==> src/rtl/spike_packet_router.sv <==
// spike_packet_router
// Ingress stage in front of the tick scheduler. Each accepted spike event has
// its relative axonal delay turned into an absolute 4-bit delivery tick. The
// packet is then buffered in a FIFO and presented on a registered output stage
// with a valid/ready handshake. Packets whose delivery tick equals the
// scheduler's current tick are dropped. This covers both a FIFO head and a
// packet already waiting in the output stage.
//
// Ports
//   clk_i                 system clock, all logic on posedge
//   rst_i                 synchronous active-high reset
//   in_valid_i/in_ready_o ingress handshake (in_ready_o = !full, registered)
//   in_axon_i/in_delay_i/in_debug_i  event fields
//   current_tick_i        scheduler's current tick pointer
//   flush_i               discard all buffered packets
//   spike_packet_o        {delivery_tick[3:0], axon[7:0], debug[1:0]}
//   spike_packet_valid_o/spike_packet_ready_i  egress handshake
//   fifo_level_o          FIFO occupancy (output stage excluded)
//   reject_count_o        saturating count of delay < MIN_DELAY events
//   stale_count_o         saturating count of stale drops
//   error_o               sticky drop flag, cleared only by reset
//
// Build option: SPIKE_ROUTER_STATS_EN enables the two drop counters. When it
// is not defined, both counters read as zero and carry no registers.
//
// Output stage states
//   state    | meaning
//   S_EMPTY  | no packet presented, valid low
//   S_LOADED | packet presented, valid high
module spike_packet_router #(
    parameter int FIFO_DEPTH = 8,
    parameter int MIN_DELAY  = 1,
    parameter int CNT_W      = 8
) (
    input  logic                          clk_i,
    input  logic                          rst_i,
    input  logic                          in_valid_i,
    output logic                          in_ready_o,
    input  logic [7:0]                    in_axon_i,
    input  logic [3:0]                    in_delay_i,
    input  logic [1:0]                    in_debug_i,
    input  logic [3:0]                    current_tick_i,
    input  logic                          flush_i,
    output logic [13:0]                   spike_packet_o,
    output logic                          spike_packet_valid_o,
    input  logic                          spike_packet_ready_i,
    output logic [$clog2(FIFO_DEPTH):0]   fifo_level_o,
    output logic [CNT_W-1:0]              reject_count_o,
    output logic [CNT_W-1:0]              stale_count_o,
    output logic                          error_o
);

    localparam int AW = $clog2(FIFO_DEPTH);
    localparam int LW = AW + 1;
    localparam logic [LW-1:0] DEPTH_L = LW'(FIFO_DEPTH);
    localparam logic [3:0]    MIN_D   = 4'(MIN_DELAY);

    typedef enum logic {S_EMPTY, S_LOADED} out_state_e;

    out_state_e    state_q;
    logic [13:0]   mem_q [FIFO_DEPTH];
    logic [AW-1:0] wr_ptr_q, rd_ptr_q;
    logic [LW-1:0] count_q, count_d;
    logic [13:0]   pkt_q;
    logic          in_ready_q;
    logic          error_q;

    logic          accept, push, reject;
    logic [3:0]    deliv_tick;
    logic [13:0]   head;
    logic          fifo_nempty, head_stale;
    logic          fire, out_stale, can_load, pop;
    logic          head_drop, head_load, stale_evt;

    // A flush cycle swallows any accept, so nothing gets pushed or counted.
    assign accept     = in_valid_i && in_ready_q && !flush_i;
    assign push       = accept && (in_delay_i >= MIN_D);
    assign reject     = accept && (in_delay_i < MIN_D);
    assign deliv_tick = current_tick_i + in_delay_i;

    assign head        = mem_q[rd_ptr_q];
    assign fifo_nempty = (count_q != '0);
    assign head_stale  = (head[13:10] == current_tick_i);

    // A held packet that has gone stale is withdrawn. Nothing is reloaded on
    // that edge, so the FIFO head stays in place for the next cycle.
    assign fire      = (state_q == S_LOADED) && spike_packet_ready_i;
    assign out_stale = (state_q == S_LOADED) && !spike_packet_ready_i &&
                       (pkt_q[13:10] == current_tick_i);
    assign can_load  = (state_q == S_EMPTY) || fire;
    assign pop       = can_load && fifo_nempty;
    assign head_drop = pop && head_stale;
    assign head_load = pop && !head_stale;
    assign stale_evt = (head_drop || out_stale) && !flush_i;

    assign count_d = count_q + LW'(push) - LW'(pop);

    always_ff @(posedge clk_i) begin
        if (rst_i) begin
            state_q    <= S_EMPTY;
            pkt_q      <= '0;
            wr_ptr_q   <= '0;
            rd_ptr_q   <= '0;
            count_q    <= '0;
            in_ready_q <= 1'b0;
            error_q    <= 1'b0;
        end else if (flush_i) begin
            state_q    <= S_EMPTY;
            wr_ptr_q   <= '0;
            rd_ptr_q   <= '0;
            count_q    <= '0;
            in_ready_q <= 1'b1;
        end else begin
            if (push) begin
                mem_q[wr_ptr_q] <= {deliv_tick, in_axon_i, in_debug_i};
                wr_ptr_q        <= wr_ptr_q + AW'(1);
            end
            if (pop) begin
                rd_ptr_q <= rd_ptr_q + AW'(1);
            end
            count_q    <= count_d;
            in_ready_q <= (count_d != DEPTH_L);
            if (reject || stale_evt) begin
                error_q <= 1'b1;
            end
            case (state_q)
                S_EMPTY: begin
                    if (head_load) begin
                        pkt_q   <= head;
                        state_q <= S_LOADED;
                    end
                end
                S_LOADED: begin
                    if (fire) begin
                        if (head_load) begin
                            pkt_q <= head;
                        end else begin
                            state_q <= S_EMPTY;
                        end
                    end else if (out_stale) begin
                        state_q <= S_EMPTY;
                    end
                end
                default: state_q <= S_EMPTY;
            endcase
        end
    end

`ifdef SPIKE_ROUTER_STATS_EN
    logic [CNT_W-1:0] reject_cnt_q, stale_cnt_q;

    always_ff @(posedge clk_i) begin
        if (rst_i) begin
            reject_cnt_q <= '0;
            stale_cnt_q  <= '0;
        end else begin
            if (reject && (reject_cnt_q != '1)) begin
                reject_cnt_q <= reject_cnt_q + CNT_W'(1);
            end
            if (stale_evt && (stale_cnt_q != '1)) begin
                stale_cnt_q <= stale_cnt_q + CNT_W'(1);
            end
        end
    end

    assign reject_count_o = reject_cnt_q;
    assign stale_count_o  = stale_cnt_q;
`else
    assign reject_count_o = '0;
    assign stale_count_o  = '0;
`endif

    assign in_ready_o           = in_ready_q;
    assign spike_packet_o       = pkt_q;
    assign spike_packet_valid_o = (state_q == S_LOADED);
    assign fifo_level_o         = count_q;
    assign error_o              = error_q;

endmodule

==> config.mk <==
export PLATFORM = ihp-sg13g2
export DESIGN_NAME = spike_packet_router
export DESIGN_NICKNAME = d
export VERILOG_FILES = /design/src/rtl/spike_packet_router.sv
export SDC_FILE = /design/constraint.sdc
export NUM_CORES = 1
export LEC_CHECK = 0
export ABC_AREA = 1
export ABC_CLOCK_PERIOD_IN_PS = 1300
export BUFFER_PORTS_ARGS = -buffer_cell sg13g2_buf_1
export CAP_MARGIN = 20
export CORE_ASPECT_RATIO = 0.5
export CORE_MARGIN = 20
export CORE_UTILIZATION = 35
export DETAILED_ROUTE_END_ITERATION = 16
export PLACE_DENSITY = 0.65
export SYNTH_ARGS = -nofsm -noshare
export SYNTH_HDL_FRONTEND = slang
export SYNTH_SLANG_ARGS = --single-unit
==> constraint.sdc <==
create_clock -name clk_i -period 1.3 [get_ports clk_i]
set_clock_uncertainty 0.15 [all_clocks]
set_input_delay 0.26 -clock clk_i [delete_from_list [all_inputs] [get_ports clk_i]]
set_output_delay 0.26 -clock clk_i [all_outputs]
set_load 0.005 [all_outputs]
==> results.sh, run 1 <==
export IMPL_outcome="finished, violations left"
export IMPL_violations="fanout limit, setup timing"
export IMPL_cp_slowest_stage_delay_ns=0.28
export IMPL_worst_slew_pin_slew_ns=0.226
export IMPL_peakVddDrop_v=0.0172
export IMPL_gp_congestion=0.467
export IMPL_via_per_inst=5.26
export IMPL_ios=60
export IMPL_clock_path_buffers=3
export IMPL_synth_avg_cell_area_um2=15.3
export IMPL_fillers=1937
export IMPL_dr_total_vias=6643
export IMPL_stdcell_count=1264
export IMPL_ys_warn_count=1
export IMPL_grt_setup_unrepaired="true"
export IMPL_core_area_um2=36000
export IMPL_die_area_um2=55100
export IMPL_p_switching_mw=3.73
export IMPL_min_period_ns=1.55
export IMPL_ys_flop_type="dfrbpq_1"
export IMPL_fin_crit_sh_pct=119
export IMPL_hold_viol=0
export IMPL_dieWidth_um=312
export IMPL_relSlewSlack_pct=91.0
export IMPL_grt_pass1_wl_um=42600
export IMPL_portBuffers=43
export IMPL_fanout_violations=1
export IMPL_ys_ff_latch=142
export IMPL_required_ns=1.40
export IMPL_clk_pin_slew_ns=0.03
export IMPL_hp_class="in -> reg"
export IMPL_cts_buffers_inserted=49
export IMPL_grtUsagemetal3_pct=10.4
export IMPL_syn_to_final_growth_pct=46.4
export IMPL_routed_wl_um=27800
export IMPL_grt_most_used_layer="Metal2"
export IMPL_use_metal2_pct=15.6
export IMPL_slew_viol_final=0
export IMPL_fp_dieH_um=176
export IMPL_holdPathEnd="mem_q[2][0]"
export IMPL_hpwl_um=19500
export IMPL_insertion_delay_ns=0.37
export IMPL_ys_types=29
export IMPL_switching_share_pct=23.8
export IMPL_power_frac_seq_pct=44.3
export IMPL_power_mw=15.7
export IMPL_h_tree_depth=5
export IMPL_layout_nets=1275
export IMPL_critPathSlowestCell="dfrbpq_2"
export IMPL_p_int_mw=11.9
export IMPL_cts_sinks=142
export IMPL_crit_buf_inv=2
export IMPL_p_leak_nw=1220
export IMPL_worstSetupEndpointType="register"
export IMPL_setup_viol=106
export IMPL_worstPathCellList="buf_1 -> o21ai_1 -> nand2_1 -> nand3_1 -> nand2_2 -> nand2_1 -> nand2_1 -> nor2_2 -> nand2_2 -> nand2_2 -> nor2_2 -> buf_8 -> nand2_2 -> nor2b_2"
export IMPL_whs_path_depth=3
export IMPL_avgRoutedWirePerCell_um=22.0
export IMPL_cap_violations=0
export IMPL_critPathTopFamily="simple AND/OR/NAND/NOR gates"
export IMPL_synthCells=849
export IMPL_start_kind="register"
export IMPL_dp_cells=1160
export IMPL_overflow=0
export IMPL_pwr_share_clk_pct=33.9
export IMPL_cpMostUsedCell="nand2_2"
export IMPL_cts_tree="built"
export IMPL_start_util_pct=36.1
export IMPL_rr_worst_depth=14
export IMPL_hp_start="in_debug_i[0]"
export IMPL_arrival_ns=1.65
export IMPL_critPathMaxFanout=8
export IMPL_cts_root_buf="buf_8"
export IMPL_ant_nets=0
export IMPL_path_class="reg -> reg"
export IMPL_regToRegSetupSlack_ns=-0.25
export IMPL_track_usage_pct=6.39
export IMPL_seq_area_frac_synth_pct=53.5
export IMPL_drc=0
export IMPL_final_setup_worst_slack_ns=-0.251
export IMPL_core_rowCount=35
export IMPL_layout_drive_gt1_share_pct=21.1
export IMPL_grt_max_degree=17
export IMPL_p_comb_share_pct=21.8
export IMPL_antenna_found_initial=0
export IMPL_metal4_usage_pct=0.181
export IMPL_dr_pass1_iters=4
export IMPL_reg2reg_to="spike_packet_o[1]"
export IMPL_fin_setup_tns_ns=-6.33
export IMPL_place_ws_ns=-0.306
export IMPL_antennaDiodeCount=0
export IMPL_drtIter0Drc=307
export IMPL_grt_pass1_vias=6702
export IMPL_cp_depth=14
export IMPL_tap_cells=0
export IMPL_hold_ws_ns=0.0623
export IMPL_power_density_nw_per_um2=823
export IMPL_mappedNetlistArea_um2=13000
export IMPL_clock_fmax_ghz=0.645
[layout by cell type (no fill, tap or decap), types with 5 or more instances in the layout]
cell type | synthesis | routed
nand4_1 | 7 | 7
inv_1 | 76 | 80
buf_16 | 4 | 42
tielo | 1 | 16
nor2_1 | 46 | 27
nor2b_1 | 9 | 7
xnor2_1 | 8 | 8
inv_8 | 1 | 5
nand2_1 | 203 | 141
nand2b_1 | 11 | 11
a21oi_1 | 69 | 60
a21o_1 | 10 | 10
inv_2 | 1 | 6
tiehi | 1 | 142
o21ai_1 | 117 | 117
a21oi_2 | 0 | 9
buf_1 | 40 | 169
nor2_2 | 9 | 28
buf_8 | 3 | 73
buf_2 | 13 | 19
nor3_1 | 15 | 14
a22oi_1 | 10 | 10
nand3_1 | 24 | 24
dfrbpq_1 | 142 | 139
nand2_2 | 12 | 74
xor2_1 | 10 | 10
[layer usage]
| layer | vias to the layer above | wire length, um |
|---|---|---|
| Metal5 | - | 0 |
| Metal2 | 2964 | 15300 |
| Metal1 | 3516 | - |
| Metal3 | 163 | 11600 |
| Metal4 | 0 | 877 |
[sequential cells by signal, indices dropped and copies added, names as in the netlist, named ones only]
register              cells
fifo_level_o              4
wr_ptr_q                  3
error_o                   1
mem_q                   112
spike_packet_valid_o      1
rd_ptr_q                  3
spike_packet_o           14
in_ready_o                1
[power by group through the flow]
stage,combinational [mW],sequential (mW),clock (mW)
floorplan,1.91,6.92,0
global placement,2.95,6.96,0
detailed placement,2.99,6.97,0
CTS,3.23,6.93,5.34
global route,3.82,6.98,5.54
finish,3.41,6.93,5.31
[synth_stat cells, drive strengths merged (2+ instances only)]
cell / number / share of area [%]
a21oi: 69 / 4.8
a21o: 10 / 0.98
nand2: 215 / 12
dfrbpq: 142 / 54
nand2b: 12 / 0.88
a22oi: 10 / 0.83
xor2: 10 / 1.1
and2: 2 / 0.14
nor2: 55 / 3.3
nor3: 15 / 1.0
nand3: 24 / 1.7
nor2b: 9 / 0.63
inv: 78 / 3.4
o21ai: 117 / 8.2
xnor2: 8 / 0.89
nand4: 7 / 0.59
a221oi: 2 / 0.22
buf: 62 / 5.3
[worst register-to-register path, delay by kind of cell (launching register included)]
family,cells,stage delay (ns)
flip-flops,1,0.28
AO/OA/AOI/OAI,1,0.07
buffers and inverters,2,0.24
AND/OR/NAND/NOR,11,0.70
[worst max path at each step]
stage	to	slack (ns)
global route	spike_packet_o[1]	-0.35
floorplan	spike_packet_o[6]	-0.15
global placement	spike_packet_o[8]	-0.27
CTS	spike_packet_o[6]	-0.21
finish	spike_packet_o[1]	-0.25
detailed placement	spike_packet_o[6]	-0.31
[logic make-up after synthesis]
kind of cell,Yosys count,synth area share (%)
XOR/XNOR,18,2.01
AO/OA/AOI/OAI,208,15.0
flip-flops,142,53.5
other,2,0.112
AND/OR/NAND/NOR,339,20.6
buffers and inverters,140,8.69
[timing repair]
action,CTS,global route
gates resized for setup,59,131
cloned,0,0
hold buffers,1,0
setup endpoints to repair,106,136
pin swaps,36,29
setup buffers,26,19
endpoints found under the hold margin,1,0
[final cells by class]
| type | instances | area [um^2] | area share (%) |
|---|---|---|---|
| sequential | 142 | 6960 | 36.6 |
| clock buffer | 49 | 1500 | 7.91 |
| inverter | 78 | 504 | 2.65 |
| tie | 158 | 1150 | 6.03 |
| timing repair buffer | 258 | 3580 | 18.8 |
| multi-input combinational | 565 | 5250 | 27.6 |
| clock inverter | 14 | 76.2 | 0.401 |
[stage by stage]
step	util, %	cell area [um^2]
2_1_floorplan	-	14200
5_1_grt	52.8	19000
3_5_place_dp	43.5	15700
6_report	52.8	19000
4_1_cts	49.4	17800
3_3_place_gp	43.5	15700
(Power assumes the default switching activity.)
==> inputs of run 2 (changes only) <==
TNS_END_PERCENT = 1   (was unset)
==> run 2 against run 1 <==
Effect of this change:
- the flow still finishes with violations (fanout limit, setup timing)
- sequential power is essentially flat
- register-to-register slack better by 0.02 ns
- sequential cell count is the same
- sequential share of layout area is 3.7 points higher
- critical path depth is 2 lower
- die area stayed put
- maximum frequency grew 1.1%
- combinational power is 8.5% lower
- critical endpoint is now error_o
- largest cell class unchanged
==> results.sh, run 2 (same netlist as run 1, synthesis figures left out) <==
export IMPL_h_tree_depth=5
export IMPL_dr_pass1_iters=4
export IMPL_hp_start="in_axon_i[7]"
export IMPL_gp_congestion=0.470
export IMPL_hp_class="in -> reg"
export IMPL_cts_sinks=142
export IMPL_die_area_um2=55100
export IMPL_largest_reg_flops=112
export IMPL_violations="fanout limit, setup timing"
export IMPL_pwr_share_clk_pct=34.5
export IMPL_reg2reg_to="error_o"
export IMPL_cp_depth=12
export IMPL_cp_endpoint="error_o"
export IMPL_p_comb_share_pct=20.4
export IMPL_p_int_mw=11.8
export IMPL_required_ns=1.40
export IMPL_worstPathCellList="buf_8 -> a21oi_1 -> nand2_1 -> nand3_1 -> nand3_1 -> nand2_2 -> nor2_2 -> nand2_2 -> buf_2 -> o21ai_1 -> nand2_1 -> nand2_1"
export IMPL_cts_tree="built"
export IMPL_rr_worst_depth=12
export IMPL_critPathMaxFanout=8
export IMPL_tap_cells=0
export IMPL_final_setup_worst_slack_ns=-0.234
export IMPL_start_kind="register"
export IMPL_min_period_ns=1.53
export IMPL_relSlewSlack_pct=90.6
export IMPL_whs_path_depth=3
export IMPL_dp_cells=1150
export IMPL_final_cell_mix="nand2_1, buf_1, tiehi"
export IMPL_portBuffers=43
export IMPL_drtIter0Drc=206
export IMPL_layout_commonest_cell="nand2_1"
export IMPL_switching_share_pct=23.1
export IMPL_via_per_inst=5.14
export IMPL_drc=0
export IMPL_clock_path_buffers=3
export IMPL_grt_pass1_wl_um=41700
export IMPL_regToRegSetupSlack_ns=-0.23
export IMPL_dr_total_vias=6293
export IMPL_fp_dieH_um=176
export IMPL_syn_to_final_growth_pct=33.0
export IMPL_critPathSlowestCell="dfrbpq_2"
export IMPL_routed_wl_um=26400
export IMPL_clk_pin_slew_ns=0.03
export IMPL_crit_buf_inv=2
export IMPL_ios=60
export IMPL_wl_metal4_um=538
export IMPL_track_usage_pct=6.34
export IMPL_ant_nets=0
export IMPL_cp_slowest_stage_delay_ns=0.26
export IMPL_path_class="reg -> reg"
export IMPL_critPathTopFamily="simple AND/OR/NAND/NOR gates"
export IMPL_wl_metal3_um=11300
export IMPL_p_leak_nw=1270
export IMPL_setup_viol=106
export IMPL_power_density_nw_per_um2=886
export IMPL_grt_setup_unrepaired="true"
export IMPL_cts_buffers_inserted=49
export IMPL_peakVddDrop_v=0.0270
export IMPL_grt_pass1_vias=6452
export IMPL_hpwl_um=19800
export IMPL_cpMostUsedCell="nand2_1"
export IMPL_p_switching_mw=3.53
export IMPL_antenna_found_initial=0
export IMPL_antennaDiodeCount=0
export IMPL_layout_drive_gt1_share_pct=13.3
export IMPL_outcome="finished, violations left"
export IMPL_clock_fmax_ghz=0.652
export IMPL_power_frac_seq_pct=45.2
export IMPL_power_mw=15.3
export IMPL_grt_max_degree=17
export IMPL_fanout_violations=1
export IMPL_worst_slew_pin_slew_ns=0.237
export IMPL_insertion_delay_ns=0.36
export IMPL_start_util_pct=36.1
export IMPL_largest_register="mem_q"
export IMPL_cts_root_buf="buf_8"
export IMPL_core_area_um2=36000
export IMPL_dieWidth_um=312
export IMPL_arrival_ns=1.63
export IMPL_overflow=0
export IMPL_wl_metal2_um=14600
export IMPL_avgRoutedWirePerCell_um=21.6
export IMPL_worstSetupEndpointType="register"
export IMPL_layout_nets=1235
export IMPL_cap_violations=0
export IMPL_stdcell_count=1224
export IMPL_core_rowCount=35
export IMPL_slew_viol_final=0
export IMPL_fin_crit_sh_pct=118
export IMPL_hold_viol=0
-- run 2: power groups by stage --
stage	Sequential, mW	Combinational (mW)	Clock, mW
final	6.92	3.12	5.28
after global routing	6.96	3.51	5.54
after CTS	6.92	3.02	5.34
after detailed placement	6.97	2.87	0
after global placement	6.95	2.82	0
after floorplan	6.92	1.87	0
-- run 2: timing repair --
| item | CTS | global route |
|---|---|---|
| hold buffers | 1 | 0 |
| hold endpoints to repair | 1 | 0 |
| pin swaps | 13 | 7 |
| setup buffers | 8 | 2 |
| gates resized for setup | 28 | 14 |
| endpoints found under the setup margin | 109 | 136 |
-- run 2: worst min path at each step --
stage                           endpoint
finish                       mem_q[4][9]
detailed placement           mem_q[7][6]
floorplan                    rd_ptr_q[2]
CTS                 spike_packet_valid_o
global route                 mem_q[3][5]
global placement             mem_q[7][8]
-- run 2: stage by stage --
stage	cell area (um^2)	TNS [ns]	util, %	setup WS, ns	hold WS (ns)
after global placement	15400	-21.87	42.9	-0.270	0.125
after CTS	17200	-5.56	47.8	-0.197	0.0411
after global routing	17300	-20.17	48.0	-0.339	0.0634
after detailed placement	15400	-26.11	42.9	-0.332	0.129
after floorplan	14100	-4.68	-	-0.147	0.107
final	17300	-6.53	48.0	-0.234	0.0618
-- run 2: metal layers --
layer   part of all wire, %  track usage, %
Metal2                   55            15.8
Metal3                   43            10.2
Metal4                  2.0               0
Metal5                0.064               0
-- run 2: cell type report --
class | count | area (um^2)
multi-input combinational | 565 | 5000
fill | 2139 | 18700
tie | 158 | 1150
timing repair buffer | 218 | 2160
clock inverter | 14 | 76.2
inverter | 78 | 445
sequential | 142 | 6960
clock buffer | 49 | 1500
-- run 2: tightest hold or removal path, stage by stage --
cell and delay [ns]:
buf_1 0.05, inv_1 0.13, o21ai_1 0.09
